## config.mk

```make
export PLATFORM = asap7
export DESIGN_NAME = cvs_edge_monitor
export DESIGN_NICKNAME = d
export VERILOG_FILES = /design/src/rtl/cvs_pkg.sv /design/src/rtl/cvs_edge_sync.sv /design/src/rtl/cvs_edge_monitor.sv
export SDC_FILE = /design/constraint.sdc
export NUM_CORES = 1
export LEC_CHECK = 0
export ABC_AREA = 1
export ABC_CLOCK_PERIOD_IN_PS = 1660
export BUFFER_PORTS_ARGS = -buffer_cell BUFx2_ASAP7_75t_R
export CORE_AREA = 1 1 18.5 18.7
export CORNER = WC
export CTS_BUF_LIST = BUFx4_ASAP7_75t_R BUFx8_ASAP7_75t_R
export DETAILED_ROUTE_END_ITERATION = 8
export DIE_AREA = 0 0 19.5 19.7
export PLACE_DENSITY = 0.73
export SYNTH_ARGS = -nofsm -noshare
export SYNTH_HDL_FRONTEND = slang
export SYNTH_SLANG_ARGS = --single-unit
```

## constraint.sdc

```tcl
# times in ps, capacitances in fF
create_clock -name clock -period 1660 [get_ports clock]
set_input_delay 249 -clock clock [delete_from_list [all_inputs] [get_ports clock]]
set_output_delay 249 -clock clock [all_outputs]
set_load 1 [all_outputs]
```

## src/rtl/cvs_pkg.sv

```systemverilog
// Shared types and constants for the five-channel edge monitor.
package cvs_pkg;

  localparam int unsigned NUM_CH = 5;
  localparam int unsigned CH_W   = 3;

  typedef logic [CH_W-1:0] ch_idx_t;

  typedef enum logic [1:0] {
    ST_IDLE   = 2'd0,
    ST_COUNT  = 2'd1,
    ST_REPORT = 2'd2
  } state_t;

  localparam ch_idx_t LAST_CH = ch_idx_t'(NUM_CH - 1);

endpackage

```

## src/rtl/cvs_edge_sync.sv

```systemverilog
// Two-flop synchronizer followed by a rising-edge detector for one async input.
module cvs_edge_sync (
  input  logic i_clk,
  input  logic i_rst,
  input  logic i_async,
  output logic o_edge_c
);

  logic r_meta;
  logic r_sync;
  logic r_prev;

  always_ff @(posedge i_clk or posedge i_rst) begin
    if (i_rst) begin
      r_meta <= 1'b0;
      r_sync <= 1'b0;
      r_prev <= 1'b0;
    end else begin
      r_meta <= i_async;
      r_sync <= r_meta;
      r_prev <= r_sync;
    end
  end

  assign o_edge_c = r_sync & ~r_prev;

endmodule

```

## src/rtl/cvs_edge_monitor.sv

```systemverilog
// Counts rising edges on five async channels over a fixed gate, then reports
// one ready/valid beat per channel followed by a done pulse.
module cvs_edge_monitor
  import cvs_pkg::*;
#(
  parameter int unsigned GATE_CYCLES = 300000,
  parameter int unsigned COUNT_W     = 20
) (
  input  logic               clock,
  input  logic               reset,
  input  logic [NUM_CH-1:0]  channel_in,
  input  logic               start,
  output logic               busy,
  output logic               result_valid,
  input  logic               result_ready,
  output ch_idx_t            result_channel,
  output logic [COUNT_W-1:0] result_count,
  output logic               result_overflow,
  output logic               done
);

  localparam int unsigned GATE_W = (GATE_CYCLES > 1) ? $clog2(GATE_CYCLES) : 1;

  state_t             r_state;
  logic [GATE_W-1:0]  r_gate;
  logic [COUNT_W-1:0] r_cnt [NUM_CH];
  logic [NUM_CH-1:0]  r_ovf;

  logic [NUM_CH-1:0]  w_edge;
  logic [COUNT_W-1:0] w_cnt_nxt [NUM_CH];
  logic [NUM_CH-1:0]  w_ovf_nxt;
  ch_idx_t            w_next_ch;

  for (genvar g = 0; g < NUM_CH; g++) begin : g_sync
    cvs_edge_sync u_sync (
      .i_clk    (clock),
      .i_rst    (reset),
      .i_async  (channel_in[g]),
      .o_edge_c (w_edge[g])
    );
  end

  // Saturating increment; the sticky flag records any edge lost at full scale.
  always_comb begin
    w_ovf_nxt = r_ovf;
    for (int unsigned ch = 0; ch < NUM_CH; ch++) begin
      w_cnt_nxt[ch] = r_cnt[ch];
      if (w_edge[ch]) begin
        if (r_cnt[ch] == '1) begin
          w_ovf_nxt[ch] = 1'b1;
        end else begin
          w_cnt_nxt[ch] = r_cnt[ch] + COUNT_W'(1);
        end
      end
    end
  end

  assign w_next_ch = result_channel + ch_idx_t'(1);

  always_ff @(posedge clock or posedge reset) begin
    if (reset) begin
      r_state         <= ST_IDLE;
      r_gate          <= '0;
      r_ovf           <= '0;
      busy            <= 1'b0;
      result_valid    <= 1'b0;
      result_channel  <= '0;
      result_count    <= '0;
      result_overflow <= 1'b0;
      done            <= 1'b0;
      for (int unsigned ch = 0; ch < NUM_CH; ch++) r_cnt[ch] <= '0;
    end else begin
      done <= 1'b0;
      case (r_state)
        ST_IDLE: begin
          if (start) begin
            for (int unsigned ch = 0; ch < NUM_CH; ch++) r_cnt[ch] <= '0;
            r_ovf   <= '0;
            r_gate  <= GATE_W'(GATE_CYCLES - 1);
            busy    <= 1'b1;
            r_state <= ST_COUNT;
          end
        end
        ST_COUNT: begin
          for (int unsigned ch = 0; ch < NUM_CH; ch++) r_cnt[ch] <= w_cnt_nxt[ch];
          r_ovf <= w_ovf_nxt;
          // Last gate cycle still counts, so the first beat uses next-state values.
          if (r_gate == '0) begin
            r_state         <= ST_REPORT;
            result_valid    <= 1'b1;
            result_channel  <= '0;
            result_count    <= w_cnt_nxt[0];
            result_overflow <= w_ovf_nxt[0];
          end else begin
            r_gate <= r_gate - GATE_W'(1);
          end
        end
        ST_REPORT: begin
          if (result_ready) begin
            if (result_channel == LAST_CH) begin
              r_state         <= ST_IDLE;
              result_valid    <= 1'b0;
              busy            <= 1'b0;
              done            <= 1'b1;
              result_channel  <= '0;
              result_count    <= '0;
              result_overflow <= 1'b0;
            end else begin
              result_channel  <= w_next_ch;
              result_count    <= r_cnt[w_next_ch];
              result_overflow <= r_ovf[w_next_ch];
            end
          end
        end
        default: r_state <= ST_IDLE;
      endcase
    end
  end

endmodule
```

==> results.md, run 1 <==
* Status: finished, final reports clean
* Final Hold Fails at 0
* Worst path max stage delay at 148 ps
* R2R setup slack at 813 ps
* Yosys top cell area share at 38.5%
* Crit path capture type: register
* Routed WL at 3.38 mm
* Dominant cell by count in the synthesized netlist: NAND2x1
* Final setup fails at 0
* Distinct cells, synth at 37
* Initial drt markers at 265
* Yosys reg bits at 168
* Initial Utilization at 54.0%
* Antenna fix cells at 0
* Hold buffers post-CTS at 0
* Final Net Count at 1444
* Synth-to-layout area growth at 9.81%
* Synth Flop Type: DFFASRHQNx1
* DR pass1 iterations at 4
* Place WS at 823 ps
* Post-route total power at 0.274 mW
* Final Max Tran Viols at 0
* Hold path endpoint: g_sync[3].u_sync.r_sync$_DFF_PP0_
* TritonCTS buffer count at 17
* Number of core rows at 65
* Area after DPL at 176 um2
* DR WL M3 at 1.74 mm
* Fin crit share at 51.0%
* Final instance area at 182 um2
* Die width at 19.5 um
* Die Span Y at 19.7 um
* Post-synth top area cell: DFFASRHQNx1
* Worst path slowest cell: BUFx2
* Hold path depth at 1
* Residual DRC at 0
* Footprint of the multi-input gates at 90.4 um2
* Wire per inst at 2.14 um
* Leak at 1850 nW
* Fmax at 1180 MHz
* Clk Latency, worst-skew pair at 121 ps
* Clk slew on worst S/H paths at 30 ps
* Arr. time, crit path at 927 ps
* Total GRT Usage at 11.0%
* Critical Path RT at 1740 ps
* Routability cong. at 0.613
* Async SR Flop Fraction at 100%
* Clock buffer depth at 2
* M4 wire len at 293 um
* Fillers at 1652
* Max Cap Violations at 0
* CP cell instances: INVx1 > NOR2x1 > BUFx6f > INVx2 > BUFx2 > OAI21x1 > BUFx2 > NOR2x1 > AOI21x1
* Final ANT Viol Nets at 0
* Dpl hpwl at 2.59 mm
* Crit Reg-Reg Endpoint: result_count[7]$_DFFE_PP0P_
* Max-slew headroom at 15.7%
* Setup Buffers After CTS at 0
* Syn Area/Cell at 0.133 um2
* Synth Instances at 1248
* CTS root buffer: BUFx4
* CP max FO at 76
* Share of post-route cells with drive strength above 1 at 13.8%
* Top cells by count, synth: 173 x NAND2x1, 169 x INVx1, 168 x DFFASRHQNx1
* Unrepaired setup endpoints after global routing: false
* CP Launch Type: register
* Max VDD drop at 0.744 mV
* Synth top area cells: DFFASRHQNx1 39%, NAND2x1 9.2%, OAI21x1 8.5%, NOR2x1 6.6%, AOI21x1 5.7%
* Post-CTS Resized at 0
* Register area at 63.7 um2
* Die Area at 384 um2
* Ys Warns at 1
* Min Tclk post-route at 847 ps
* P per Cell Area at 1510 nW/um2
* Sequential fraction of the synthesis area at 38.5%
* Worst R2R Path Depth at 9
* Core footprint at 306 um2
* Worst setup margin at 813 ps
* Placed Cells at 1546
* Residual overflow from global routing at 0
* Min-delay worst type: register to register
* Largest net degree at the start of global routing at 77
* TNS Setup at 0 ps
* Num Clock Sinks at 168
* Finished Layout Cells at 1578
* Port buffer count at 35
* Hold wc startpoint: g_sync[3].u_sync.r_meta$_DFF_PP0_
* CTS tree: done
* Layout Skew at 9.37 ps
* Worst r2r src: r_state[1]$_DFFE_PP0P_
* Top Ports at 36
* M2 WL at 1.29 mm
* Critical setup path kind: register to register
* Area of the mapped netlist at 165 um2
* First-pass GRT wire length at 5.36 mm
* DR vias at 11500
* Vias/cell at 7.26
* H-tree levels at 4
* Vias in the first global route at 10200
* Worst-margin pin slew at 270 ps
-- area by class of cell --
cell class | count | area share, %
well taps | 130 | 2.09
multi-input cells | 860 | 49.7
inverters | 173 | 4.23
flip-flops and latches | 168 | 35.1
clock inverters | 15 | 1.27
repair buffers | 47 | 1.96
tie cells | 168 | 4.05
clock buffers | 17 | 1.60
-- cells by family (layout without fill, tap and decap cells) --
group | after synthesis | in the layout | synth area share, %
AOI/OAI and AO/OA | 368 | 368 | 25.5
buffers and inverters | 219 | 252 | 6.84
xor gates and xnor gates | 23 | 23 | 2.23
other | 1 | 168 | 0.0264
DFF | 168 | 168 | 38.5
and+or+nand+nor | 469 | 469 | 26.9
-- power by group --
group	leakage [nW]	switching, mW	internal [mW]	total (mW)
clock network	78.3	0.0382	0.0307	0.0690
registers	374	0.0227	0.0953	0.118
logic	1400	0.0473	0.0379	0.0866
total	1850	0.108	0.164	0.274
-- layer usage --
layer | vias up | track usage (%) | share of wire [%]
M7 | - | 0 | 0
M6 | 0 | 0 | 0
M5 | 0 | 2.46 | 1.8
M4 | 56 | 2.09 | 8.7
M3 | 592 | 22.6 | 51
M2 | 6492 | 26.3 | 38
M1 | 4310 | - | -
-- flip-flops by register name (all words and copies together) (netlist names) --
signal                flops
g_sync.u_sync.r_meta      5
result_valid              1
busy                      1
r_ovf                     5
result_channel            3
r_cnt                   100
g_sync.u_sync.r_sync      5
result_overflow           1
r_gate                   19
result_count             20
done                      1
r_state                   2
g_sync.u_sync.r_prev      5
-- layout by cell type (no fill, tap or decap), drive strengths merged, types with 4 or more instances in the layout --
cell type  Yosys  final
AOI21         81     81
OR2            5      5
NOR2         128    128
CKINVDC        0      4
OAI22         22     22
TIEHI          1    168
NOR3          10     10
OA21          29     29
OR3           24     24
OAI21        121    121
AND4           8      8
AOI22          8      8
NAND2        179    179
NAND3         21     21
AND3          50     50
BUF           46     64
DFFASRHQN    168    168
AO22          31     31
AND2          41     41
AO21          66     66
XOR2          20     20
INV          173    184
AO32           4      4
-- worst max-delay path by stage --
| stage | startpoint | end | depth (start not counted) |
|---|---|---|---|
| detailed placement | r_state[1]$_DFFE_PP0P_ | result_count[7]$_DFFE_PP0P_ | 9 |
| floorplan | reset | busy$_DFFE_PP0P_ | 1 |
| global placement | r_state[1]$_DFFE_PP0P_ | result_count[1]$_DFFE_PP0P_ | 9 |
| finish | r_state[1]$_DFFE_PP0P_ | result_count[7]$_DFFE_PP0P_ | 9 |
| CTS | r_state[1]$_DFFE_PP0P_ | result_count[7]$_DFFE_PP0P_ | 9 |
| global route | r_state[1]$_DFFE_PP0P_ | result_count[4]$_DFFE_PP0P_ | 9 |
-- metrics by stage --
stage,util (%),hold slack [ps]
2_1_floorplan,-,67.2
3_3_place_gp,57.6,67.4
3_5_place_dp,57.6,67.6
4_1_cts,59.3,67.3
5_1_grt,59.3,70.3
6_report,59.3,67.0
-- critical path, delay by kind of cell (launching register included) --
family                 cells  cell delay (ps)
buffers and inverters      5              464
DFF                        1              111
and+or+nand+nor            2               85
AOI/OAI and AO/OA          2              120
(Power assumes the default switching activity.)
==> run 2, diff against run 1 <==
--- a/config.mk
+++ b/config.mk
@@ -6,14 +6,14 @@
 export NUM_CORES = 1
 export LEC_CHECK = 0
 export ABC_AREA = 1
-export ABC_CLOCK_PERIOD_IN_PS = 1660
+export ABC_CLOCK_PERIOD_IN_PS = 721
 export BUFFER_PORTS_ARGS = -buffer_cell BUFx2_ASAP7_75t_R
 export CORE_AREA = 1 1 18.5 18.7
 export CORNER = WC
 export CTS_BUF_LIST = BUFx4_ASAP7_75t_R BUFx8_ASAP7_75t_R
 export DETAILED_ROUTE_END_ITERATION = 8
 export DIE_AREA = 0 0 19.5 19.7
-export PLACE_DENSITY = 0.73
+export PLACE_DENSITY = 0.76
 export SYNTH_ARGS = -nofsm -noshare
 export SYNTH_HDL_FRONTEND = slang
 export SYNTH_SLANG_ARGS = --single-unit
==> constraint.sdc (replaced) <==
# times in ps, capacitances in fF
create_clock -name clock -period 721 [get_ports clock]
set_input_delay 108.15 -clock clock [delete_from_list [all_inputs] [get_ports clock]]
set_output_delay 108.15 -clock clock [all_outputs]
set_load 1 [all_outputs]
==> run 2 against run 1 <==
Clock power is 130% higher. Die area stayed put. Design area is 0.47% higher. Sequential power is 130% higher. Sequential share of layout area is 0.16 points lower. Utilization is 0.28 points higher. Routed wire length is 1.2% higher. Worst hold slack worse by 57 ps. Non-clock buffer count is 16 higher. Critical path depth is 1 lower. Setup slack worse by 710 ps. Sequential cell count stayed put. Critical endpoint is now r_cnt[47]$_DFFE_PP0P_.
==> results.md, run 2 (synthesis results as in run 1) <==
* Port buffer count at 35 (unchanged)
* Dpl hpwl at 2.55 mm (-1.5%)
* CP Launch Type: register
* CTS root buffer: BUFx4
* Final setup fails at 0 (unchanged)
* Clk network pwr share at 25.6% (+0.4 points)
* DR WL M3 at 1.78 mm (+2.4%)
* Crit path capture type: register
* Initial drt markers at 246 (-7.2%)
* Final Net Count at 1460 (+1.1%)
* Die Span Y at 19.7 um (unchanged)
* Residual overflow from global routing at 0 (unchanged)
* Critical setup path kind: register to register
* CP max FO at 26 (-66%)
* Largest regs: r_cnt (100), result_count (20), r_gate (19)
* Largest net degree at the start of global routing at 79 (+2.6%)
* Sequential power share at 42.9% (-0.3 points)
* Fmax at 1610 MHz (+36%)
* M2 Usage GRT at 25.8% (-0.47 points)
* Die width at 19.5 um (unchanged)
* Vias in the first global route at 10300 (+0.96%)
* Die Area at 384 um2 (unchanged)
* Status: finished, final reports clean
* Clk slew on worst S/H paths at 31 ps (about the same)
* Int Power at 0.383 mW (+130%)
* M4 Resource Use GR at 2.58% (+0.49 points)
* Core footprint at 306 um2 (unchanged)
* H-tree levels at 4 (unchanged)
* Wire per inst at 2.15 um (+0.26%)
* Finished Layout Cells at 1593 (+0.95%)
* Final Max Tran Viols at 0 (unchanged)
* First-pass GRT wire length at 5.40 mm (+0.86%)
* Arr. time, crit path at 708 ps (-220 ps)
* Sw Share at 39.1% (-0.42 points)
* Max Cap Violations at 0 (unchanged)
* TritonCTS buffer count at 17 (unchanged)
* Share of post-route cells with drive strength above 1 at 14.7% (+0.88 points)
* Net Switching at 0.247 mW (+130%)
* Clk Latency, worst-skew pair at 124 ps (+3 ps)
* Residual DRC at 0 (unchanged)
* M2 WL at 1.24 mm (-3.9%)
* Number of core rows at 65 (unchanged)
* Max-slew headroom at 21.2% (+5.5 points)
* Leak at 1880 nW (+1.8%)
* Unrepaired setup endpoints after global routing: false
* DR vias at 11600 (+1.4%)
* Max VDD drop at 1.60 mV (+110%)
* Most frequent cells in the layout: 173 x NAND2x1, 168 x DFFASRHQNx1, 168 x TIEHIx1, 167 x INVx1, 124 x NOR2x1
* Top Ports at 36 (unchanged)
* Gate power share at 31.6% (about the same)
* Synth-to-layout area growth at 10.3%
* Largest register FFs at 100 (unchanged)
* Final core utilization at 59.6% (+0.28 points)
* Most common cell after layout, fill and taps aside: NAND2x1
* GR Layer Usage M3 at 23.3% (+0.73 points)
* Routed WL at 3.42 mm (+1.2%)
* Initial Utilization at 54.0% (unchanged)
* Routability cong. at 0.606 (-1.1%)
* Min Tclk post-route at 623 ps (-225 ps)
* Worst-margin pin slew at 252 ps (-17.6 ps)
* Final ANT Viol Nets at 0 (unchanged)
* Min-delay worst type: input port to register
* P per Cell Area at 3470 nW/um2 (+130%)
* Critical Path RT at 806 ps (-934 ps)
* TNS Setup at 0 ps (unchanged)
* Final Hold Fails at 0 (unchanged)
* Placed Cells at 1554 (+0.52%)
* DR pass1 iterations at 4 (unchanged)
* Vias/cell at 7.29 (+0.43%)
* Num Clock Sinks at 168 (unchanged)
* Setup Buffers After CTS at 0 (unchanged)
* M4 wire len at 340 um (+16%)
* Post-route total power at 0.633 mW (+130%)
* CTS tree: done
* Layout Skew at 9.97 ps (+0.601 ps)
* Antenna fix cells at 0 (unchanged)
* Total GRT Usage at 11.1% (+0.13 points)
* Biggest register: r_cnt
* Fin crit share at 86.4% (+35 points)
* Clock buffer depth at 2 (unchanged)
* Busiest grt layer: M2
-- run 2: cell count changes in the layout (fill, tap and decap cells not counted), moves of 2 or more --
cell          delta
BUFx2           +10
BUFx3            +3
BUFx6f           +2
INVx3            -3
INVx6            +2
CKINVDCx6p67     -2
BUFx8            +2
-- run 2: metal layers --
layer,vias to the layer above,share of wire [%]
M7,-,0
M6,0,0
M5,0,1.9
M4,53,9.9
M3,684,52
M2,6531,36
M1,4340,-
-- run 2: area by class of cell --
type / instances / area (um2)
fill: 1648 / 124
multi-input combinational: 860 / 90.4
sequential: 168 / 63.7
inverter: 173 / 7.71
tie: 168 / 7.35
timing repair buffer: 63 / 4.96
tap: 130 / 3.79
clock buffer: 19 / 3.25
clock inverter: 12 / 1.37
-- run 2: metrics by stage --
step                hold WS, ps  instance area, um2  setup slack, ps
finish                     10.2                 182             98.3
global route               1.90                 182             77.1
CTS                        2.63                 182              108
detailed placement         68.6                 177              115
global placement           67.9                 177              131
floorplan                  67.2                 173              198
-- run 2: power groups by stage --
| stage | Clock, mW | Sequential (mW) | Combinational (mW) |
|---|---|---|---|
| CTS | 0.163 | 0.271 | 0.199 |
| floorplan | 0 | 0.268 | 0.178 |
| finish | 0.162 | 0.271 | 0.200 |
| global placement | 0 | 0.274 | 0.195 |
| detailed placement | 0 | 0.275 | 0.198 |
| global route | 0.169 | 0.274 | 0.210 |
-- run 2: repair_timing --
item,4_1_cts,5_1_grt
resized for setup,0,0
hold buffers,5,3
endpoints found under the hold margin,5,3
-- run 2: worst paths after layout --
| path | slack [ps] | end | depth (start not counted) | from |
|---|---|---|---|---|
| max in group asynchronous | 474 | r_cnt[21]$_DFFE_PP0P_ | 3 | reset |
| setup / recovery | 98 | r_cnt[47]$_DFFE_PP0P_ | 8 | r_state[1]$_DFFE_PP0P_ |
| hold reg to reg | 64 | g_sync[0].u_sync.r_sync$_DFF_PP0_ | 1 | g_sync[0].u_sync.r_meta$_DFF_PP0_ |
| hold / removal | 10 | g_sync[4].u_sync.r_meta$_DFF_PP0_ | 2 | channel_in[4] |
| setup reg to reg | 98 | r_cnt[47]$_DFFE_PP0P_ | 8 | r_state[1]$_DFFE_PP0P_ |
| min in group asynchronous | 25 | r_cnt[69]$_DFFE_PP0P_ | 2 | reset |
-- run 2: worst max-delay path: stages, from the launching register on --
cell and delay (ps):
DFFASRHQNx1 115, INVx1 64, NOR2x1 61, AND3x1 67, NOR2x1 53, AOI21x1 93
BUFx6f 77, NAND2x1 29, OAI21x1 15
==> run 3, diff against run 2 <==
--- a/config.mk
+++ b/config.mk
@@ -5,14 +5,14 @@
 export SDC_FILE = /design/constraint.sdc
 export NUM_CORES = 1
 export LEC_CHECK = 0
-export ABC_AREA = 1
+export ABC_AREA = 0
 export ABC_CLOCK_PERIOD_IN_PS = 721
 export BUFFER_PORTS_ARGS = -buffer_cell BUFx2_ASAP7_75t_R
-export CORE_AREA = 1 1 18.5 18.7
+export CORE_AREA = 1 1 17.7 17.9
 export CORNER = WC
 export CTS_BUF_LIST = BUFx4_ASAP7_75t_R BUFx8_ASAP7_75t_R
 export DETAILED_ROUTE_END_ITERATION = 8
-export DIE_AREA = 0 0 19.5 19.7
+export DIE_AREA = 0 0 18.7 18.9
 export PLACE_DENSITY = 0.76
 export SYNTH_ARGS = -nofsm -noshare
 export SYNTH_HDL_FRONTEND = slang
==> run 3 against run 2 <==
Critical path depth shrank 1. Sequential share of layout area is 3.8 points higher. Design area fell by 9.8%. Sequential power decreased by 8.1%. First-iteration DRC count shrank 4.9%. Highest routed layer unchanged. Die area decreased by 8.0%. Non-clock buffer count shrank 6. Critical endpoint is now result_count[9]$_DFFE_PP0P_. Final cell count is 13% lower. Largest power group unchanged.
==> results.md, run 3 <==
* Final setup fails at 0 (unchanged)
* H-tree levels at 4 (unchanged)
* Vias in the first global route at 9780 (-4.9%)
* Initial drt markers at 234 (-4.9%)
* Largest regs: r_cnt (100), result_count (20), r_gate (19)
* Dpl hpwl at 2.38 mm (-6.5%)
* Residual overflow from global routing at 0 (unchanged)
* Post-synth top area cell: DFFASRHQNx1
* Final Max Tran Viols at 0 (unchanged)
* Final ANT Viol Nets at 0 (unchanged)
* Total GRT Usage at 11.5% (+0.39 points)
* CTS tree: done
* Critical Path RT at 830 ps (+24 ps)
* Crit Reg-Reg Endpoint: result_count[9]$_DFFE_PP0P_
* Top Ports at 36 (unchanged)
* Clk slew on worst S/H paths at 29 ps (-2 ps)
* Hold path depth at 2 (unchanged)
* Setup Buffers After CTS at 0 (unchanged)
* Max VDD drop at 2.57 mV (+61%)
* P per Cell Area at 3140 nW/um2 (-9.5%)
* Worst setup margin at 64.7 ps (-33.7 ps)
* Post-CTS Resized at 0 (unchanged)
* DR pass1 iterations at 4 (unchanged)
* Async SR Flop Fraction at 100% (unchanged)
* First-pass GRT wire length at 5.17 mm (-4.3%)
* Clk Latency, worst-skew pair at 122 ps (-2 ps)
* Num Clock Sinks at 168 (unchanged)
* Critical setup path kind: register to register
* CTS root buffer: BUFx4
* CP Launch Type: register
* R2R setup slack at 65 ps (-34 ps)
* Dominant cell by count in the synthesized netlist: DFFASRHQNx1
* Fmax at 1520 MHz (-5.1%)
* Min-delay worst type: input port to register
* Worst r2r src: r_gate[1]$_DFFE_PP0P_
* Crit path capture type: register
* Share of post-route cells with drive strength above 1 at 21.8% (+7.1 points)
* Number of core rows at 62 (-4.6%)
* Hold wc startpoint: channel_in[0]
* Distinct cells, synth at 42 (+14%)
* Max-slew headroom at 12.3% (-8.8 points)
* Yosys top cell area share at 42.2% (+3.7 points)
* Hold buffers post-CTS at 5 (unchanged)
* DR vias at 11200 (-3.6%)
* Synth-to-layout area growth at 8.99%
* Layout Skew at 9.33 ps (-0.640 ps)
* Routed WL at 3.32 mm (-2.9%)
* Worst-margin pin slew at 281 ps (+28.3 ps)
* CP max FO at 18 (-31%)
* Die width at 18.7 um (-4.1%)
* Final core utilization at 59.1% (-0.51 points)
* Synth Flop Type: DFFASRHQNx1
* Wire per inst at 2.39 um (+11%)
* Initial Utilization at 54.2% (+0.19 points)
* Clock buffer depth at 2 (unchanged)
* Finished Layout Cells at 1391 (-13%)
* Largest net degree at the start of global routing at 92 (+16%)
* Min Tclk post-route at 656 ps (+33.7 ps)
* Worst R2R Path Depth at 7 (-1)
* Vias/cell at 8.04 (+10%)
* Max Cap Violations at 0 (unchanged)
* Port buffer count at 35 (unchanged)
* TritonCTS buffer count at 17 (unchanged)
* Synth Instances at 1083 (-13%)
* Sequential fraction of the synthesis area at 42.2% (+3.7 points)
* Area of the mapped netlist at 151 um2 (-8.7%)
* Most frequent cells in the layout: 168 x DFFASRHQNx1, 168 x TIEHIx1, 108 x INVx1, 97 x AO21x1, 89 x OR3x1
* TNS Setup at 0 ps (unchanged)
* Final Net Count at 1263 (-13%)
* Antenna fix cells at 0 (unchanged)
* Routability cong. at 0.594 (-2.1%)
* Final Hold Fails at 0 (unchanged)
* Leak at 1790 nW (-5.1%)
* Placed Cells at 1354 (-13%)
* Synth top area cells: DFFASRHQNx1 42%, AO21x1 5.6%, OR3x1 5.2%, OAI21x1 4.9%, OA21x2 4.5%
* Biggest register: r_cnt
* Yosys reg bits at 168 (unchanged)
* Largest register FFs at 100 (unchanged)
* Fin crit share at 91.0% (+4.7 points)
* Die Span Y at 18.9 um (-4.1%)
* Die Area at 353 um2 (-8.0%)
* Core footprint at 278 um2 (-9.0%)
* Unrepaired setup endpoints after global routing: false
* Status: finished, final reports clean
* Syn Area/Cell at 0.139 um2 (+5.2%)
* Ys Warns at 1 (unchanged)
* Top cells by count, synth: 168 x DFFASRHQNx1, 109 x INVx1, 97 x AO21x1
* Post-route total power at 0.516 mW (-18%)
* Arr. time, crit path at 765 ps (+58 ps)
* Hold path endpoint: g_sync[0].u_sync.r_meta$_DFF_PP0_
* Residual DRC at 0 (unchanged)
* Place WS at 82.6 ps (-32.8 ps)
==> run 3: cell types whose count changed after synthesis, sizes merged, moves of 20 or more <==
cell | previous run | this run
NAND2 | 179 | 44
NOR2 | 128 | 33
OR3 | 24 | 89
INV | 173 | 110
OAI21 | 121 | 63
OR4 | 3 | 48
OA21 | 29 | 66
AO21 | 66 | 99
AO22 | 31 | 0
AOI21 | 81 | 52
BUF | 46 | 72
OR2 | 5 | 29
NAND3 | 21 | 1
==> run 3: layout make-up <==
type / instances / area (um2)
inverters: 110 / 4.90
flip-flops and latches: 168 / 63.7
tie cells: 168 / 7.35
multi-input cells: 732 / 76.5
well taps: 124 / 3.62
repair buffers: 57 / 4.37
clock buffers: 20 / 3.21
clock inverters: 12 / 0.948
fillers: 1488 / 114
==> run 3: how the worst max path moves through the flow <==
stage,slack (ps),startpoint,cells after the start,endpoint
final,65,r_gate[1]$_DFFE_PP0P_,7,result_count[9]$_DFFE_PP0P_
after global placement,93,r_gate[1]$_DFFE_PP0P_,7,result_count[9]$_DFFE_PP0P_
after CTS,76,r_gate[1]$_DFFE_PP0P_,7,result_count[9]$_DFFE_PP0P_
after floorplan,185,r_gate[1]$_DFFE_PP0P_,7,result_count[19]$_DFFE_PP0P_
after global routing,52,r_gate[1]$_DFFE_PP0P_,7,result_count[9]$_DFFE_PP0P_
after detailed placement,83,r_gate[1]$_DFFE_PP0P_,7,result_count[9]$_DFFE_PP0P_
==> run 3: critical path, stage by stage (launching register included) <==
cell,delay [ps]
DFFASRHQNx1,124
AND5x2,79
AND5x2,79
AND5x2,99
AOI21x1,92
BUFx2,84
AO21x1,41
OA22x2,40
==> run 3: cells by family after synthesis <==
family,share of synthesized area [%]
flops,42.2
other cells,0.0290
buf+inv,7.14
simple gates,22.5
xor+xnor,1.71
compound gates,26.4
==> run 3: routing by layer <==
metal,vias up,wire [um],track usage [%]
M1,4033,-,-
M2,6286,1140,27.5
M3,820,1730,23.9
M4,48,410,2.55
M5,0,50,2.16
M6,0,0,0
M7,-,0,0
==> run 3: per-stage QoR <==
stage | hold slack (ps) | instance area [um2]
after global routing | 1.73 | 165
final | 9.96 | 165
after detailed placement | 68.2 | 160
after floorplan | 67.2 | 158
after CTS | 6.59 | 165
after global placement | 67.5 | 160
==> run 3: report_power, final <==
| group | internal (mW) | switching, mW | total (mW) |
|---|---|---|---|
| registers | 0.209 | 0.0401 | 0.249 |
| logic | 0.0612 | 0.0536 | 0.116 |
| clock network | 0.0722 | 0.0787 | 0.151 |
